$ cat config.mk
export PLATFORM = asap7
export DESIGN_NAME = change_dispenser
export DESIGN_NICKNAME = d
export VERILOG_FILES = /design/src/rtl/change_dispenser.sv
export SDC_FILE = /design/constraint.sdc
export NUM_CORES = 1
export LEC_CHECK = 0
export ABC_AREA = 1
export BUFFER_PORTS_ARGS = -buffer_cell BUFx2_ASAP7_75t_R
export CORE_ASPECT_RATIO = 0.6
export CORE_UTILIZATION = 55
export CORNER = BC
export CTS_CLUSTER_SIZE = 28
export DETAILED_ROUTE_END_ITERATION = 12
export GPL_TIMING_DRIVEN = 0
export PLACE_DENSITY = 0.82
export REMOVE_ABC_BUFFERS = 1
export SETUP_SLACK_MARGIN = 40.0
export SYNTH_ARGS = -nofsm -noshare
export SYNTH_HDL_FRONTEND = slang
export SYNTH_SLANG_ARGS = --single-unit
$ cat constraint.sdc
# times in ps, capacitances in fF
create_clock -name clk -period 830 [get_ports clk]
set_input_delay 41.5 -clock clk [delete_from_list [all_inputs] [get_ports clk]]
set_output_delay 41.5 -clock clk [all_outputs]
set_load 0.5 [all_outputs]
$ cat src/rtl/change_dispenser.sv
// Turns change amounts into single-coin eject requests for one hopper, tracks inventory, latches ack-timeout faults.
// Latency: eject_req rises 2 cycles after a new change event (capture, then IDLE decision); 1 coin per 1+wait+GAP_LEN+1 cycles.
// Backpressure: eject_req is held until eject_ack or ACK_TIMEOUT; owed coins wait in IDLE while the hopper is empty.
module change_dispenser #(
    parameter int unsigned COIN_VALUE  = 10,
    parameter int unsigned MAX_COINS   = 63,
    parameter int unsigned GAP_LEN     = 2,
    parameter int unsigned ACK_TIMEOUT = 15
) (
    input  logic       clk,
    input  logic       rst,
    input  logic [4:0] change_in,
    input  logic       refill_valid,
    input  logic [5:0] refill_count,
    input  logic       eject_ack,
    output logic       eject_req,
    output logic       busy,
    output logic       empty,
    output logic       fault,
    output logic [5:0] coin_count,
    output logic [4:0] owed
);

    localparam logic [1:0] S_IDLE  = 2'd0;
    localparam logic [1:0] S_REQ   = 2'd1;
    localparam logic [1:0] S_GAP   = 2'd2;
    localparam logic [1:0] S_FAULT = 2'd3;

    localparam int unsigned TW = (ACK_TIMEOUT > 1) ? $clog2(ACK_TIMEOUT) : 1;
    localparam int unsigned GW = (GAP_LEN > 1) ? $clog2(GAP_LEN) : 1;

    logic [1:0]    state_q, state_d;
    logic          eject_req_q, eject_req_d;
    logic          fault_q, fault_d;
    logic          busy_q, busy_d;
    logic          arm_q, arm_d;
    logic [5:0]    coin_q, coin_d;
    logic [4:0]    owed_q, owed_d;
    logic [4:0]    change_q, change_d;
    logic [TW-1:0] tcnt_q, tcnt_d;
    logic [GW-1:0] gcnt_q, gcnt_d;

    logic          new_req;
    logic          ack_take;
    logic          refill_take;
    logic [4:0]    add_coins;
    logic [6:0]    owed_sum;
    logic [6:0]    coin_sum;

    always_comb begin
        change_d = change_in;
        // A change level already present when reset releases must fall to zero before it counts as an event.
        arm_d    = arm_q | (change_in == 5'd0);

        new_req     = (change_in != 5'd0) && (change_q == 5'd0) && arm_q && (state_q != S_FAULT);
        ack_take    = (state_q == S_REQ) && eject_ack;
        refill_take = refill_valid && (state_q != S_FAULT);
        add_coins   = 5'(32'(change_in) / COIN_VALUE);

        owed_sum = {2'b00, owed_q}
                 + (new_req  ? {2'b00, add_coins} : 7'd0)
                 - (ack_take ? 7'd1 : 7'd0);
        owed_d   = (owed_sum > 7'd31) ? 5'd31 : owed_sum[4:0];

        coin_sum = {1'b0, coin_q}
                 + (refill_take ? {1'b0, refill_count} : 7'd0)
                 - (ack_take ? 7'd1 : 7'd0);
        coin_d   = (coin_sum > 7'(MAX_COINS)) ? 6'(MAX_COINS) : coin_sum[5:0];

        state_d     = state_q;
        eject_req_d = eject_req_q;
        fault_d     = fault_q;
        tcnt_d      = tcnt_q;
        gcnt_d      = gcnt_q;

        case (state_q)
            S_IDLE: begin
                if ((owed_q != 5'd0) && (coin_q != 6'd0)) begin
                    state_d     = S_REQ;
                    eject_req_d = 1'b1;
                    tcnt_d      = '0;
                end
            end
            S_REQ: begin
                if (ack_take) begin
                    eject_req_d = 1'b0;
                    gcnt_d      = '0;
                    state_d     = (GAP_LEN == 0) ? S_IDLE : S_GAP;
                end else if ((32'(tcnt_q) + 32'd1) >= ACK_TIMEOUT) begin
                    eject_req_d = 1'b0;
                    fault_d     = 1'b1;
                    state_d     = S_FAULT;
                end else begin
                    tcnt_d = tcnt_q + TW'(1);
                end
            end
            S_GAP: begin
                if ((32'(gcnt_q) + 32'd1) >= GAP_LEN) begin
                    state_d = S_IDLE;
                end else begin
                    gcnt_d = gcnt_q + GW'(1);
                end
            end
            default: begin
                eject_req_d = 1'b0;
            end
        endcase

        busy_d = (state_d != S_IDLE) || (owed_d != 5'd0);
    end

    always_ff @(posedge clk or negedge rst) begin
        if (!rst) begin
            state_q     <= S_IDLE;
            eject_req_q <= 1'b0;
            fault_q     <= 1'b0;
            busy_q      <= 1'b0;
            arm_q       <= 1'b0;
            coin_q      <= '0;
            owed_q      <= '0;
            change_q    <= '0;
            tcnt_q      <= '0;
            gcnt_q      <= '0;
        end else begin
            state_q     <= state_d;
            eject_req_q <= eject_req_d;
            fault_q     <= fault_d;
            busy_q      <= busy_d;
            arm_q       <= arm_d;
            coin_q      <= coin_d;
            owed_q      <= owed_d;
            change_q    <= change_d;
            tcnt_q      <= tcnt_d;
            gcnt_q      <= gcnt_d;
        end
    end

    assign eject_req  = eject_req_q;
    assign busy       = busy_q;
    assign fault      = fault_q;
    assign coin_count = coin_q;
    assign owed       = owed_q;
    assign empty      = (coin_q == 6'd0);

endmodule

* Yosys cells after proc, flatten, opt, wreduce, memory -nomap -nowiden
Cells that the tools add are included.
** Storage, ports and cells
- Bits in latches :: 0
- Memory bits (read-only) :: 0
- Memories kept :: 0
- Bits in writable memories :: 0
- Register bits after elaboration :: 27
** Cells by class
- Shift operators :: 0
- Reduce and logical (&&, ||, !) cells :: 22
- Multiply operators :: 0
- Bitwise operators :: 3
- Equality and inequality tests :: 9
- $add $sub $neg :: 8
- Mux-type cells :: 21
- Order comparisons :: 4
- Divide/modulo/power cells :: 1
** Operator list (count)
- $div 5x4->32 const B :: 1
- $reduce_bool 5->1 :: 3
- $mux 4 :: 3
- $mux 6 :: 2
- $ne 2x2->1 const B :: 6
- $logic_not 5->1 :: 2
- $mux 5 :: 2
- $reduce_and 3->1 :: 3
- $mux 2 :: 4
- $pmux 4 s2 :: 1
- $add 6x6->7 :: 1
- $gt 7x5->1 const B :: 1
- $gt 7x6->1 const B :: 1
- $sub 6x7->7 :: 1
- $sub 7x1->7 :: 1
- $add 5x5->6 :: 1
- $logic_and 1x1->1 :: 6
- $logic_not 6->1 :: 1
- $mux 1 :: 6
- $pmux 2 s3 :: 1
- $reduce_bool 2->1 :: 3
- $reduce_bool 6->1 :: 1
- $add 4x1->5 const B :: 1
- $ge 5x4->1 const B :: 1
- other kinds (14) :: 15

* Logic depth before layout (Yosys ltp)
Gate-level depths: netlist of run 1.
- Depth in word-level cells :: 11
- Depth in mapped cells :: 17
- Depth with buffers taken out :: 17

* Worst setup path before layout of run 1
OpenSTA, ideal clock, no wires.
- Kind :: reg2reg
- Start point :: register state_q[0]
- End point :: register coin_q[2] (netlist: coin_count[2])
- Slack :: 478.9 ps
- Buffers on the path :: 0
- Setup time :: 14.8 ps
- Required time :: 815.2 ps
- Cell stages (with the launch flop) :: 17
- Data arrival time :: 336.3 ps
- Period minus slack after synthesis :: 351.1 ps
- Cell sequence :: DFFASRHQNx1 NOR2x2 INVx2 AND3x1 XOR2x2 XOR2x2 INVx1 AO21x1 OA22x2 FAx1 INVx1 FAx1 FAx1 XOR2x2 INVx1 OAI21x1 AO21x1
** On the way
- Word-level cells in the longest chain between the ends :: 7
- Elaborated cells on any way between the ends :: 10
** Ends and longest elaborated chain
- start, declared :: RTL line 32 : logic [1:0] state_q, state_d;
- start signal, assigned :: RTL line 125 : state_q <= state_d;
- $ne 2x2->1 :: RTL line 57 : refill_take = refill_valid && (state_q != S_FAULT);
- $logic_and 1x1->1 :: RTL line 57
- $mux 6 :: RTL line 66 : + (refill_take ? {1'b0, refill_count} : 7'd0)
- $add 6x6->7 :: RTL line 66
- $sub 7x1->7 * :: RTL line 67 : - (ack_take ? 7'd1 : 7'd0);
- $gt 7x6->1 :: RTL line 68 : coin_d = (coin_sum > 7'(MAX_COINS)) ? 6'(MAX_COINS) : coin_sum[5:0];
- $mux 6 * :: RTL line 68
- named net coin_d[2] :: RTL line 37 : logic [5:0] coin_q, coin_d;
- end signal, assigned :: RTL line 130 : coin_q <= coin_d;
- end, declared :: RTL line 37
The timed path passes the listed nets; every way through them passes the cells marked *.
A chain may end at the register's enable or synchronous reset.

* Final worst setup path of run 1
Same ends and word-level chain as after synthesis.

==> summary.txt, run 1 <==
STA
  – Final setup violation count: 0
  – Worst setup margin: about 450 ps
  – Slew @ Worst Pin: between 80 and 90 ps
  – Fin. Hold Viols: 0
  – Tcrit/Tclk final: 0.453
  – Setup TNS: 0 ps
  – Final Skew: around 4.3 ps
  – RSZ-0062 raised after global routing: false
  – Slew margin rel.: 0.727
  – Fmax: approximately 2.7 GHz
  – Min Tclk post-route: between 300 and 400 ps
  – Slew Limit Fails: 0

Route
  – Final ANT Viol Nets: 0
  – Drt drc: 0
  – Avg Vias per Cell: roughly 5.8
  – Total wire length after detailed routing: around 440 µm
  – Vias: approximately 1,900
  – WL/cell: between 1 and 1.5 µm
  – Pre-antenna DRT Iters: 4
  – DRT iter0 DRCs: 52

Power
  – LEAKAGE: 0.0182 µW
  – Peak VDD IR: roughly 3.1 mV
  – P per Cell Area: approximately 9600 nW/µm²

Critical path
  – CP endpoint kind: flop
  – Worst path arrival time: a little over 400 ps
  – Crit-path max FO: 7
  – WP data required: between 800 and 900 ps
  – Crit start category: flop
  – Crit Path Class: flop to flop

Yosys
  – Mapped cell area: about 29 µm²
  – Synth area leaders: DFFASRHQNx1 (36%), NAND2x1 (8.5%), INVx1 (5.8%)
  – Leading area contributor after synthesis: DFFASRHQNx1
  – Post-synth top area share: 0.357
  – Warnings, synthesis: 1
  – Async S/R FF share, synth: 1.00
  – Sequential share of the synthesized area: 0.357
  – Post-synth cell types: 29
  – Synth Instances: 221
  – Synth Flop Type: DFFASRHQNx1
  – Synth Register Bits: 27
  – Post-Syn Area per Cell: around 0.13 µm²

Clock network
  – Worst skew pair latency: approximately 39 ps
  – CTS sink cnt: 27
  – CTS max path bufs: 2
  – H-tree depth reported by CTS: 1
  – CTS Hold Bufs: 2
  – CTS clk-pin slew, worst paths: 36 ps
  – Cts bufs inserted: 3
  – TritonCTS clock tree: done
  – Root buffer cell: BUFx2
  – Post-CTS setup repair buffer count: 0
  – Post-CTS Resized: 0

Global route
  – Tot GR Track Use: 0.0689
  – Global-route wire length before repair: just under 800 µm
  – Pin count of the biggest net entering global routing: 28
  – GR Overflow Total: 0
  – Vias in the first global route: about 1,800

Layout
  – Share of layout cells above drive strength 1: 0.295
  – Commonest non-fill, non-tap cells in the layout: INVx1 (38), BUFx2 (35), NAND2x1 (28)
  – Layout area overhead: 16.7%
  – # diodes: 0
  – Leading cell type in the layout, fill and taps excluded: INVx1
  – # nets final: ~300

Place
  – Pre-CTS setup slack: about 460 ps
  – Hpwl dp: 385 µm
  – GP Congestion: about 0.54
  – IO Port Bufs: 29

Run
  – Max_cap viols: 0

Floorplan
  – Die X: 11.3 µm
  – Die Height: around 7.6 µm
  – Site Rows: 20
  – IO Pins: 30
  – DIE AREA: about 86 µm²
  – Core footprint: roughly 50 µm²
  – Initial Util: 0.571

Min path
  – Min-delay worst type: input pin to flop

Run status
  – Status: completed
## worst max-delay path, stage by stage, from the launching register on
cell	delay, ps
DFFASRHQNx1	65
NOR2x2	19
INVx2	16
AND2x2	24
AO21x1	17
INVx1	12
XOR2x2	27
INVx1	10
AO21x1	17
OA22x2	20
FAx1	15
INVx1	12
FAx1	22
FAx1	20
XOR2x2	33
INVx1	13
OAI21x1	7
AO21x1	13
## where the power goes
part | internal, µW | leakage, µW | switching (µW)
Clock | 5.85 | 0.000196 | 15.6
Sequential | 69.7 | 0.00325 | 18.8
Combinational | 96.8 | 0.0148 | 116
## synthesized netlist by cell type, types with 2 or more instances
library cell  count
AND3x1           10
NOR2x2            6
BUFx2             2
AOI22x1           2
FAx1              5
NOR3x1            2
INVx2             7
INVx1            38
AOI21x1           8
XOR2x2           10
NAND3x1           5
OA21x2            2
DFFASRHQNx1      27
NOR2x1           18
NAND2x1          28
NAND2x2           4
OR3x1             2
OAI21x1           7
XNOR2x2           2
AO21x1           15
OR2x2             4
AND2x2           10
## cells by family after synthesis
logic type | Yosys count | share of synthesized area
fa+ha+maj | 5 | 0.0356
compound gates | 37 | 0.138
simple gates | 91 | 0.317
buf+inv | 47 | 0.0774
other cells | 1 | 0.00153
flops | 27 | 0.357
xor+xnor | 13 | 0.0733
## cell type report
class                   instances  area [µm²]
flip-flops and latches         27        10.2
multi-input cells             146        16.2
fillers                       287        16.7
repair buffers                 32        2.33
clock inverters                 1      0.0875
well taps                      40        1.17
inverters                      45        2.07
tie cells                      27        1.18
clock buffers                   3       0.219
## worst paths after layout
path / startpoint / endpoint / slack, ps / depth (start not counted)
max in group asynchronous: rst / coin_count[5] / 799 / 1
min in group asynchronous: rst / owed[4] / 7 / 1
hold / removal: change_in[4] / change_q[4] / 2 / 1
setup / recovery: state_q[0] / coin_count[2] / 454 / 17
setup reg to reg: state_q[0] / coin_count[2] / 454 / 17
hold reg to reg: gcnt_q / gcnt_q / 39 / 1
## sequential cells by signal, indices dropped and copies added, names as in the netlist
signal	flops
coin_count	6
owed	5
eject_req	1
arm_q	1
change_q	5
tcnt_q	4
fault	1
busy	1
gcnt_q	1
state_q	2
## per-layer routing
metal | GRT usage | vias to the layer above | wire length [µm]
M4 | 0.0253 | 21 | 38
M6 | 0 | 0 | 0
M1 | - | 760 | -
M7 | 0 | - | 0
M3 | 0.122 | 82 | 196
M5 | 0.0139 | 0 | 13
M2 | 0.180 | 1002 | 196
## stage by stage
stage | cell area, µm² | util | instances | total power, µW | hold slack, ps
global route | 33.4 | 0.667 | 321 | 336 | 0.170
finish | 33.4 | 0.667 | 321 | 322 | 1.57
detailed placement | 32.9 | 0.656 | 314 | 303 | 38.2
CTS | 33.4 | 0.665 | 320 | 323 | 1.28
floorplan | 29.6 | - | 245 | 274 | 24.6
global placement | 32.9 | 0.656 | 314 | 300 | 37.8
(Power assumes the default switching activity.)
==> inputs of run 2 (changes only) <==
- ABC_AREA: 1 -> 0
- PLACE_DENSITY: 0.82 -> 0.83
- clock period: 830 -> 390 ps (I/O delays scaled with it)
==> run 2 against run 1 <==
  * Non-clock buffer count up 18
  * Maximum frequency up 9.5%
  * Total power up 110%
  * Final area down 2.9%
  * Critical path depth down 4
  * Utilization up 4.4 points
  * Die area down 6.0%
  * Synthesized cell count down 13%
  * Clock power rose to 2.8 times the previous value
  * Largest cell class unchanged
  * Largest power group unchanged
  * Highest routed layer unchanged
==> summary.txt, run 2 <==
Min path
  – Hold path depth: 3 (was 1)
  – Min-delay worst type: input pin to flop (unchanged)
  – WHS Endpoint: change_q[0] (was change_q[4])
  – Beginning of the worst hold path: change_in[0] (was change_in[4])

Power
  – Peak VDD IR: 6.32 mV (was 3.06 mV)
  – P per Cell Area: 20,900 nW/µm² (was 9640 nW/µm²)
  – Final Total Pwr: 679 µW (was 322 µW)
  – LEAKAGE: 0.0176 µW (was 0.0182 µW)

Clock network
  – CTS max path bufs: 2 (unchanged)
  – Worst skew pair latency: 38 ps (was 39 ps)
  – H-tree depth reported by CTS: 1 (unchanged)
  – Cts bufs inserted: 3 (unchanged)
  – Root buffer cell: BUFx2 (unchanged)
  – CTS clk-pin slew, worst paths: 34 ps (was 36 ps)
  – TritonCTS clock tree: done (unchanged)
  – CTS sink cnt: 27 (unchanged)

Route
  – WL/cell: 1.56 µm (was 1.38 µm)
  – Pre-antenna DRT Iters: 4 (unchanged)
  – Final ANT Viol Nets: 0 (unchanged)
  – Avg Vias per Cell: 6.29 (was 5.81)
  – Vias: 1,926 (was 1,865)
  – DRT iter0 DRCs: 35 (was 52)
  – Drt drc: 0 (unchanged)
  – Total wire length after detailed routing: 477 µm (was 444 µm)

Critical path
  – Worst reg2reg path endpoint: busy (was coin_count[2])
  – Worst path arrival time: 372 ps (was 406 ps)
  – Worst Setup SP: state_q[0] (unchanged)
  – R2r startpoint: state_q[0] (unchanged)
  – WP data required: 418 ps (was 860 ps)
  – Crit Path Class: flop to flop (unchanged)
  – Crit-path max FO: 5 (was 7)
  – CP endpoint kind: flop (unchanged)
  – Worst-case reg-to-reg path depth: 13 (was 17)
  – Worst R2R Setup Slack: 46 ps (was 454 ps)
  – Crit start category: flop (unchanged)

Yosys
  – Sequential share of the synthesized area: 0.387 (was 0.357)
  – Leading area contributor after synthesis: DFFASRHQNx1 (unchanged)
  – Most numerous cell in the Yosys netlist: INVx1 (unchanged)
  – Synth area leaders: DFFASRHQNx1 (39%), AO21x1 (6.0%), INVx1 (5.3%) (was DFFASRHQNx1 (36%), NAND2x1 (8.5%), INVx1 (5.8%))
  – Mapped cell area: 26.4 µm² (was 28.7 µm²)
  – Warnings, synthesis: 1 (unchanged)
  – Post-Syn Area per Cell: 0.137 µm² (was 0.130 µm²)
  – Post-synth top area share: 0.387 (was 0.357)
  – Top cells by count, synth: INVx1 (32), DFFASRHQNx1 (27), AO21x1 (18) (was INVx1 (38), NAND2x1 (28), DFFASRHQNx1 (27))
  – Synth Flop Type: DFFASRHQNx1 (unchanged)
  – Post-synth cell types: 35 (was 29)
  – Synth Instances: 193 (was 221)
  – Async S/R FF share, synth: 1.00 (unchanged)
  – Synth Register Bits: 27 (unchanged)

STA
  – Slew @ Worst Pin: 91.0 ps (was 87.2 ps)
  – Worst setup margin: 46.4 ps (was 454 ps)
  – Fmax: 2.91 GHz (was 2.66 GHz)
  – Slew margin rel.: 0.716 (was 0.727)
  – Fin. Hold Viols: 0 (unchanged)
  – Min Tclk post-route: 344 ps (was 376 ps)
  – Final Skew: 4.29 ps (was 4.28 ps)
  – Final setup violation count: 0 (unchanged)
  – RSZ-0062 raised after global routing: false (unchanged)
  – Slew Limit Fails: 0 (unchanged)
  – Tcrit/Tclk final: 0.881 (was 0.453)
  – Setup TNS: 0 ps (unchanged)

Place
  – IO Port Bufs: 29 (unchanged)
  – Pre-CTS setup slack: 32.5 ps (was 456 ps)
  – Hpwl dp: 365 µm (was 385 µm)
  – GP Congestion: 0.524 (was 0.541)

Floorplan
  – Die Height: 7.37 µm (was 7.59 µm)
  – Core footprint: 45.7 µm² (was 50.2 µm²)
  – IO Pins: 30 (unchanged)
  – Initial Util: 0.579 (was 0.571)
  – Site Rows: 19 (was 20)
  – DIE AREA: 80.7 µm² (was 85.9 µm²)
  – Die X: 11.0 µm (was 11.3 µm)

Layout
  – # diodes: 0 (unchanged)
  – Share of layout cells above drive strength 1: 0.354 (was 0.295)
  – Register area: 10.2 µm² (unchanged)
  – Area of the multi-input gates: 14.3 µm² (was 16.2 µm²)
  – Largest register FFs: 6 (unchanged)
  – Fillers: 241 (was 287)
  – Leading cell type in the layout, fill and taps excluded: BUFx2 (was INVx1)
  – # nets final: 289 (was 302)
  – Layout area overhead: 22.8% (was 16.7%)
  – Commonest non-fill, non-tap cells in the layout: BUFx2 (45), INVx1 (32), DFFASRHQNx1 (27), TIEHIx1 (27), AO21x1 (18) (was INVx1 (38), BUFx2 (35), NAND2x1 (28))

Global route
  – Vias in the first global route: 1,837 (was 1,791)
  – Pin count of the biggest net entering global routing: 28 (unchanged)
  – GR Overflow Total: 0 (unchanged)
  – Global-route wire length before repair: 794 µm (was 773 µm)
  – Tot GR Track Use: 0.0770 (was 0.0689)

Run status
  – Status: completed (unchanged)

Run
  – Max_cap viols: 0 (unchanged)
## run 2: report_power, final
group          internal, µW  total [µW]  switching (µW)
clock                  28.1        59.5            31.5
sequential              149         191            41.9
combinational           226         428             202
total                   404         679             275
## run 2: layer usage
metal  wire, µm  vias up  track usage
M2          184     1057        0.173
M1            -      749            -
M4           48       17       0.0304
M7            0        -            0
M6            0        0            0
M5           10        0       0.0130
M3          234      103        0.158
## run 2: cell type report
type | count | area share
Clock buffer | 4 | 0.0139
Inverter | 32 | 0.0431
Multi-Input combinational cell | 128 | 0.440
Sequential cell | 27 | 0.315
Tap cell | 38 | 0.0341
Tie cell | 27 | 0.0364
Timing Repair Buffer | 50 | 0.118
## run 2: cells by family after synthesis
group / after synthesis / synth area share
DFF: 27 / 0.387
AOI/OAI and AO/OA: 42 / 0.179
adders and majority gates: 6 / 0.0436
buffers and inverters: 37 / 0.0722
other: 1 / 0.00165
and+or+nand+nor: 70 / 0.255
xor gates and xnor gates: 10 / 0.0623
## run 2: worst max-delay path by stage
| stage | to |
|---|---|
| finish | busy |
| global route | busy |
| CTS | busy |
| detailed placement | coin_count[2] |
| global placement | coin_count[2] |
| floorplan | coin_count[2] |
## run 2: repair_timing
item | 4_1_cts | 5_1_grt
setup buffers | 4 | 4
hold endpoints to repair | 34 | 3
pin swaps | 0 | 1
resized for setup | 0 | 1
hold buffers | 12 | 1
endpoints found under the setup margin | 7 | 7
## run 2: critical path: stages (launching register included)
cell	delay, ps
DFFASRHQNx1	55
BUFx6f	19
OA211x2	23
AND5x2	27
OA31x2	28
XNOR2x1	20
OR2x2	21
FAx1	26
OR3x1	17
AO211x2	18
OA21x2	16
XNOR2x2	26
AND5x1	20
NAND3x1	12
## run 2: per-stage QoR
step	utilization	cells	cell area [µm²]	hold WS (ps)
final	0.710	306	32.5	1.99
after global routing	0.710	306	32.5	0.520
after CTS	0.701	301	32.0	0.120
after detailed placement	0.663	281	30.3	21.6
after global placement	0.663	281	30.3	21.5
after floorplan	-	214	27.1	2.60
==> inputs of run 3 (changes only) <==
- SETUP_SLACK_MARGIN: 40.0 -> 50.0
==> run 3 against run 2 <==
  * Via count rose by 4.2%
  * Global-route usage barely moved
  * Clock power rose by 0.7%
  * Largest cell class unchanged
  * Largest power group unchanged
==> summary.txt, run 3 (same netlist as run 2, synthesis figures left out) <==
Run status
  – Status: completed (unchanged)

Layout
  – Share of layout cells above drive strength 1: 0.379 (was 0.354)
  – # nets final: 298 (was 289)
  – Commonest non-fill, non-tap cells in the layout: BUFx2 (45), INVx1 (31), DFFASRHQNx1 (27), TIEHIx1 (27), AO21x1 (18) (was BUFx2 (45), INVx1 (32), DFFASRHQNx1 (27), TIEHIx1 (27), AO21x1 (18))
  – Largest register FFs: 6 (unchanged)
  – # diodes: 0 (unchanged)
  – Leading cell type in the layout, fill and taps excluded: BUFx2 (unchanged)
  – Layout area overhead: 26.2% (was 22.8%)
  – Core Util, Final: 0.730 (was 0.710)
  – Final instance area: 33.4 µm² (was 32.5 µm²)

Route
  – DRT iter0 DRCs: 19 (was 35)
  – Pre-antenna DRT Iters: 3 (was 4)
  – WL/cell: 1.61 µm (was 1.56 µm)
  – Final ANT Viol Nets: 0 (unchanged)
  – Drt drc: 0 (unchanged)
  – Total wire length after detailed routing: 506 µm (was 477 µm)
  – Vias: 2,006 (was 1,926)
  – Avg Vias per Cell: 6.37 (was 6.29)

STA
  – Tcrit/Tclk final: 0.850 (was 0.881)
  – Slew @ Worst Pin: 91.6 ps (was 91.0 ps)
  – Final Skew: 4.03 ps (was 4.29 ps)
  – Final Hold Slack: 1.48 ps (was 1.99 ps)
  – Slew Limit Fails: 0 (unchanged)
  – Setup TNS: 0 ps (unchanged)
  – Min Tclk post-route: 332 ps (was 344 ps)
  – RSZ-0062 raised after global routing: false (unchanged)
  – Slew margin rel.: 0.714 (was 0.716)
  – Fmax: 3.02 GHz (was 2.91 GHz)
  – Fin. Hold Viols: 0 (unchanged)
  – Final setup violation count: 0 (unchanged)

Run
  – Max_cap viols: 0 (unchanged)

Critical path
  – R2r startpoint: state_q[0] (unchanged)
  – WP data required: 418 ps (about the same)
  – CP peak stage delay: 57 ps (was 55 ps)
  – Worst-case reg-to-reg path depth: 14 (was 13)
  – Crit-path max FO: 5 (unchanged)
  – Critical Path, Cell by Cell: BUFx6f > OA211x2 > AND5x2 > OA31x2 > XNOR2x1 > OR2x2 > FAx1 > BUFx3 > INVx1 > OR3x1 > OA21x2 > XNOR2x2 > AND5x1 > NAND3x1 (was BUFx6f > OA211x2 > AND5x2 > OA31x2 > XNOR2x1 > OR2x2 > FAx1 > OR3x1 > AO211x2 > OA21x2 > XNOR2x2 > AND5x1 > NAND3x1)
  – Crit start category: flop (unchanged)
  – Worst R2R Setup Slack: 58 ps (was 46 ps)
  – Critical Path Slowest Stage Cell: DFFASRHQNx1 (unchanged)
  – Worst path arrival time: 360 ps (was 372 ps)
  – Crit Path Class: flop to flop (unchanged)
  – Worst reg2reg path endpoint: busy (unchanged)
  – CP endpoint kind: flop (unchanged)

Floorplan
  – Core footprint: 45.7 µm² (unchanged)
  – Die Height: 7.37 µm (unchanged)
  – Site Rows: 19 (unchanged)
  – DIE AREA: 80.7 µm² (unchanged)
  – Die X: 11.0 µm (unchanged)
  – Initial Util: 0.579 (unchanged)
  – IO Pins: 30 (unchanged)

Power
  – Peak VDD IR: 6.74 mV (was 6.32 mV)
  – P per Cell Area: 21,200 nW/µm² (was 20,900 nW/µm²)
  – LEAKAGE: 0.0183 µW (was 0.0176 µW)

Clock network
  – CTS sink cnt: 27 (unchanged)
  – CTS max path bufs: 2 (unchanged)
  – Worst skew pair latency: 38 ps (about the same)
  – Root buffer cell: BUFx2 (unchanged)
  – TritonCTS clock tree: done (unchanged)
  – CTS clk-pin slew, worst paths: 34 ps (about the same)
  – Cts bufs inserted: 3 (unchanged)
  – H-tree depth reported by CTS: 1 (unchanged)

Min path
  – Hold path depth: 3 (unchanged)
  – Min-delay worst type: input pin to flop (unchanged)
  – WHS Endpoint: change_q[0] (unchanged)
  – Beginning of the worst hold path: change_in[0] (unchanged)

Global route
  – Tot GR Track Use: 0.0772 (was 0.0770)
  – Global-route wire length before repair: 796 µm (was 794 µm)
  – Vias in the first global route: 1,849 (was 1,837)
  – Pin count of the biggest net entering global routing: 28 (unchanged)
  – GR Overflow Total: 0 (unchanged)

Place
  – GP Congestion: 0.524 (unchanged)
  – IO Port Bufs: 29 (unchanged)
  – Hpwl dp: 365 µm (unchanged)
  – Placement Cell Area: 30.3 µm² (unchanged)
-- run 3: changes by cell type in the layout (fill, tap and decap cells not counted), sizes merged --
cell,change
BUF,+9
-- run 3: how the worst max path moves through the flow --
stage               start       endpoint  slack (ps)  cells past startpoint
2_1_floorplan  state_q[0]  coin_count[2]          54                     13
3_3_place_gp   state_q[0]  coin_count[2]          36                     13
6_report       state_q[0]           busy          58                     14
5_1_grt        state_q[0]           busy          52                     14
4_1_cts        state_q[0]           busy          55                     14
3_5_place_dp   state_q[0]  coin_count[2]          33                     13
-- run 3: layout make-up --
type                    instances  area [µm²]
tie cells                      27        1.18
repair buffers                 59        4.61
multi-input cells             128        14.4
flip-flops and latches         27        10.2
clock buffers                   4       0.452
well taps                      38        1.11
inverters                      32        1.41
fillers                       233        12.3
-- run 3: critical path: cells and delay by family, from the launching register on --
family | cells | cell delay, ps
adders and majority gates | 1 | 21
buffers and inverters | 3 | 45
and+or+nand+nor | 5 | 91
DFF | 1 | 57
AOI/OAI and AO/OA | 3 | 65
xor gates and xnor gates | 2 | 39
-- run 3: layer usage --
| metal | routed length (µm) | track usage |
|---|---|---|
| M4 | 49 | 0.0304 |
| M7 | 0 | 0 |
| M5 | 10 | 0.0130 |
| M3 | 253 | 0.159 |
| M2 | 192 | 0.173 |
| M6 | 0 | 0 |
-- run 3: per-stage QoR --
step                cells  worst slack (ps)  power (µW)
finish                315              58.4         708
CTS                   304              54.8         682
global placement      281              35.8         592
global route          315              52.3         731
detailed placement    281              32.5         599
floorplan             214              54.4         539
-- run 3: timing repair --
action                                  in CTS  in global routing
endpoints found under the setup margin       7                  6
gates cloned                                 0                  0
setup buffers                                7                 10
gates resized for setup                      1                  2
pin swaps                                    1                  7
hold endpoints to repair                    34                  3
hold buffers                                12                  1
-- run 3: where the power goes --
group / leakage [µW] / switching, µW / internal, µW
sequential: 0.00326 / 42.8 / 149
combinational: 0.0147 / 210 / 246
clock: 0.000359 / 31.8 / 28.1
total: 0.0183 / 285 / 423
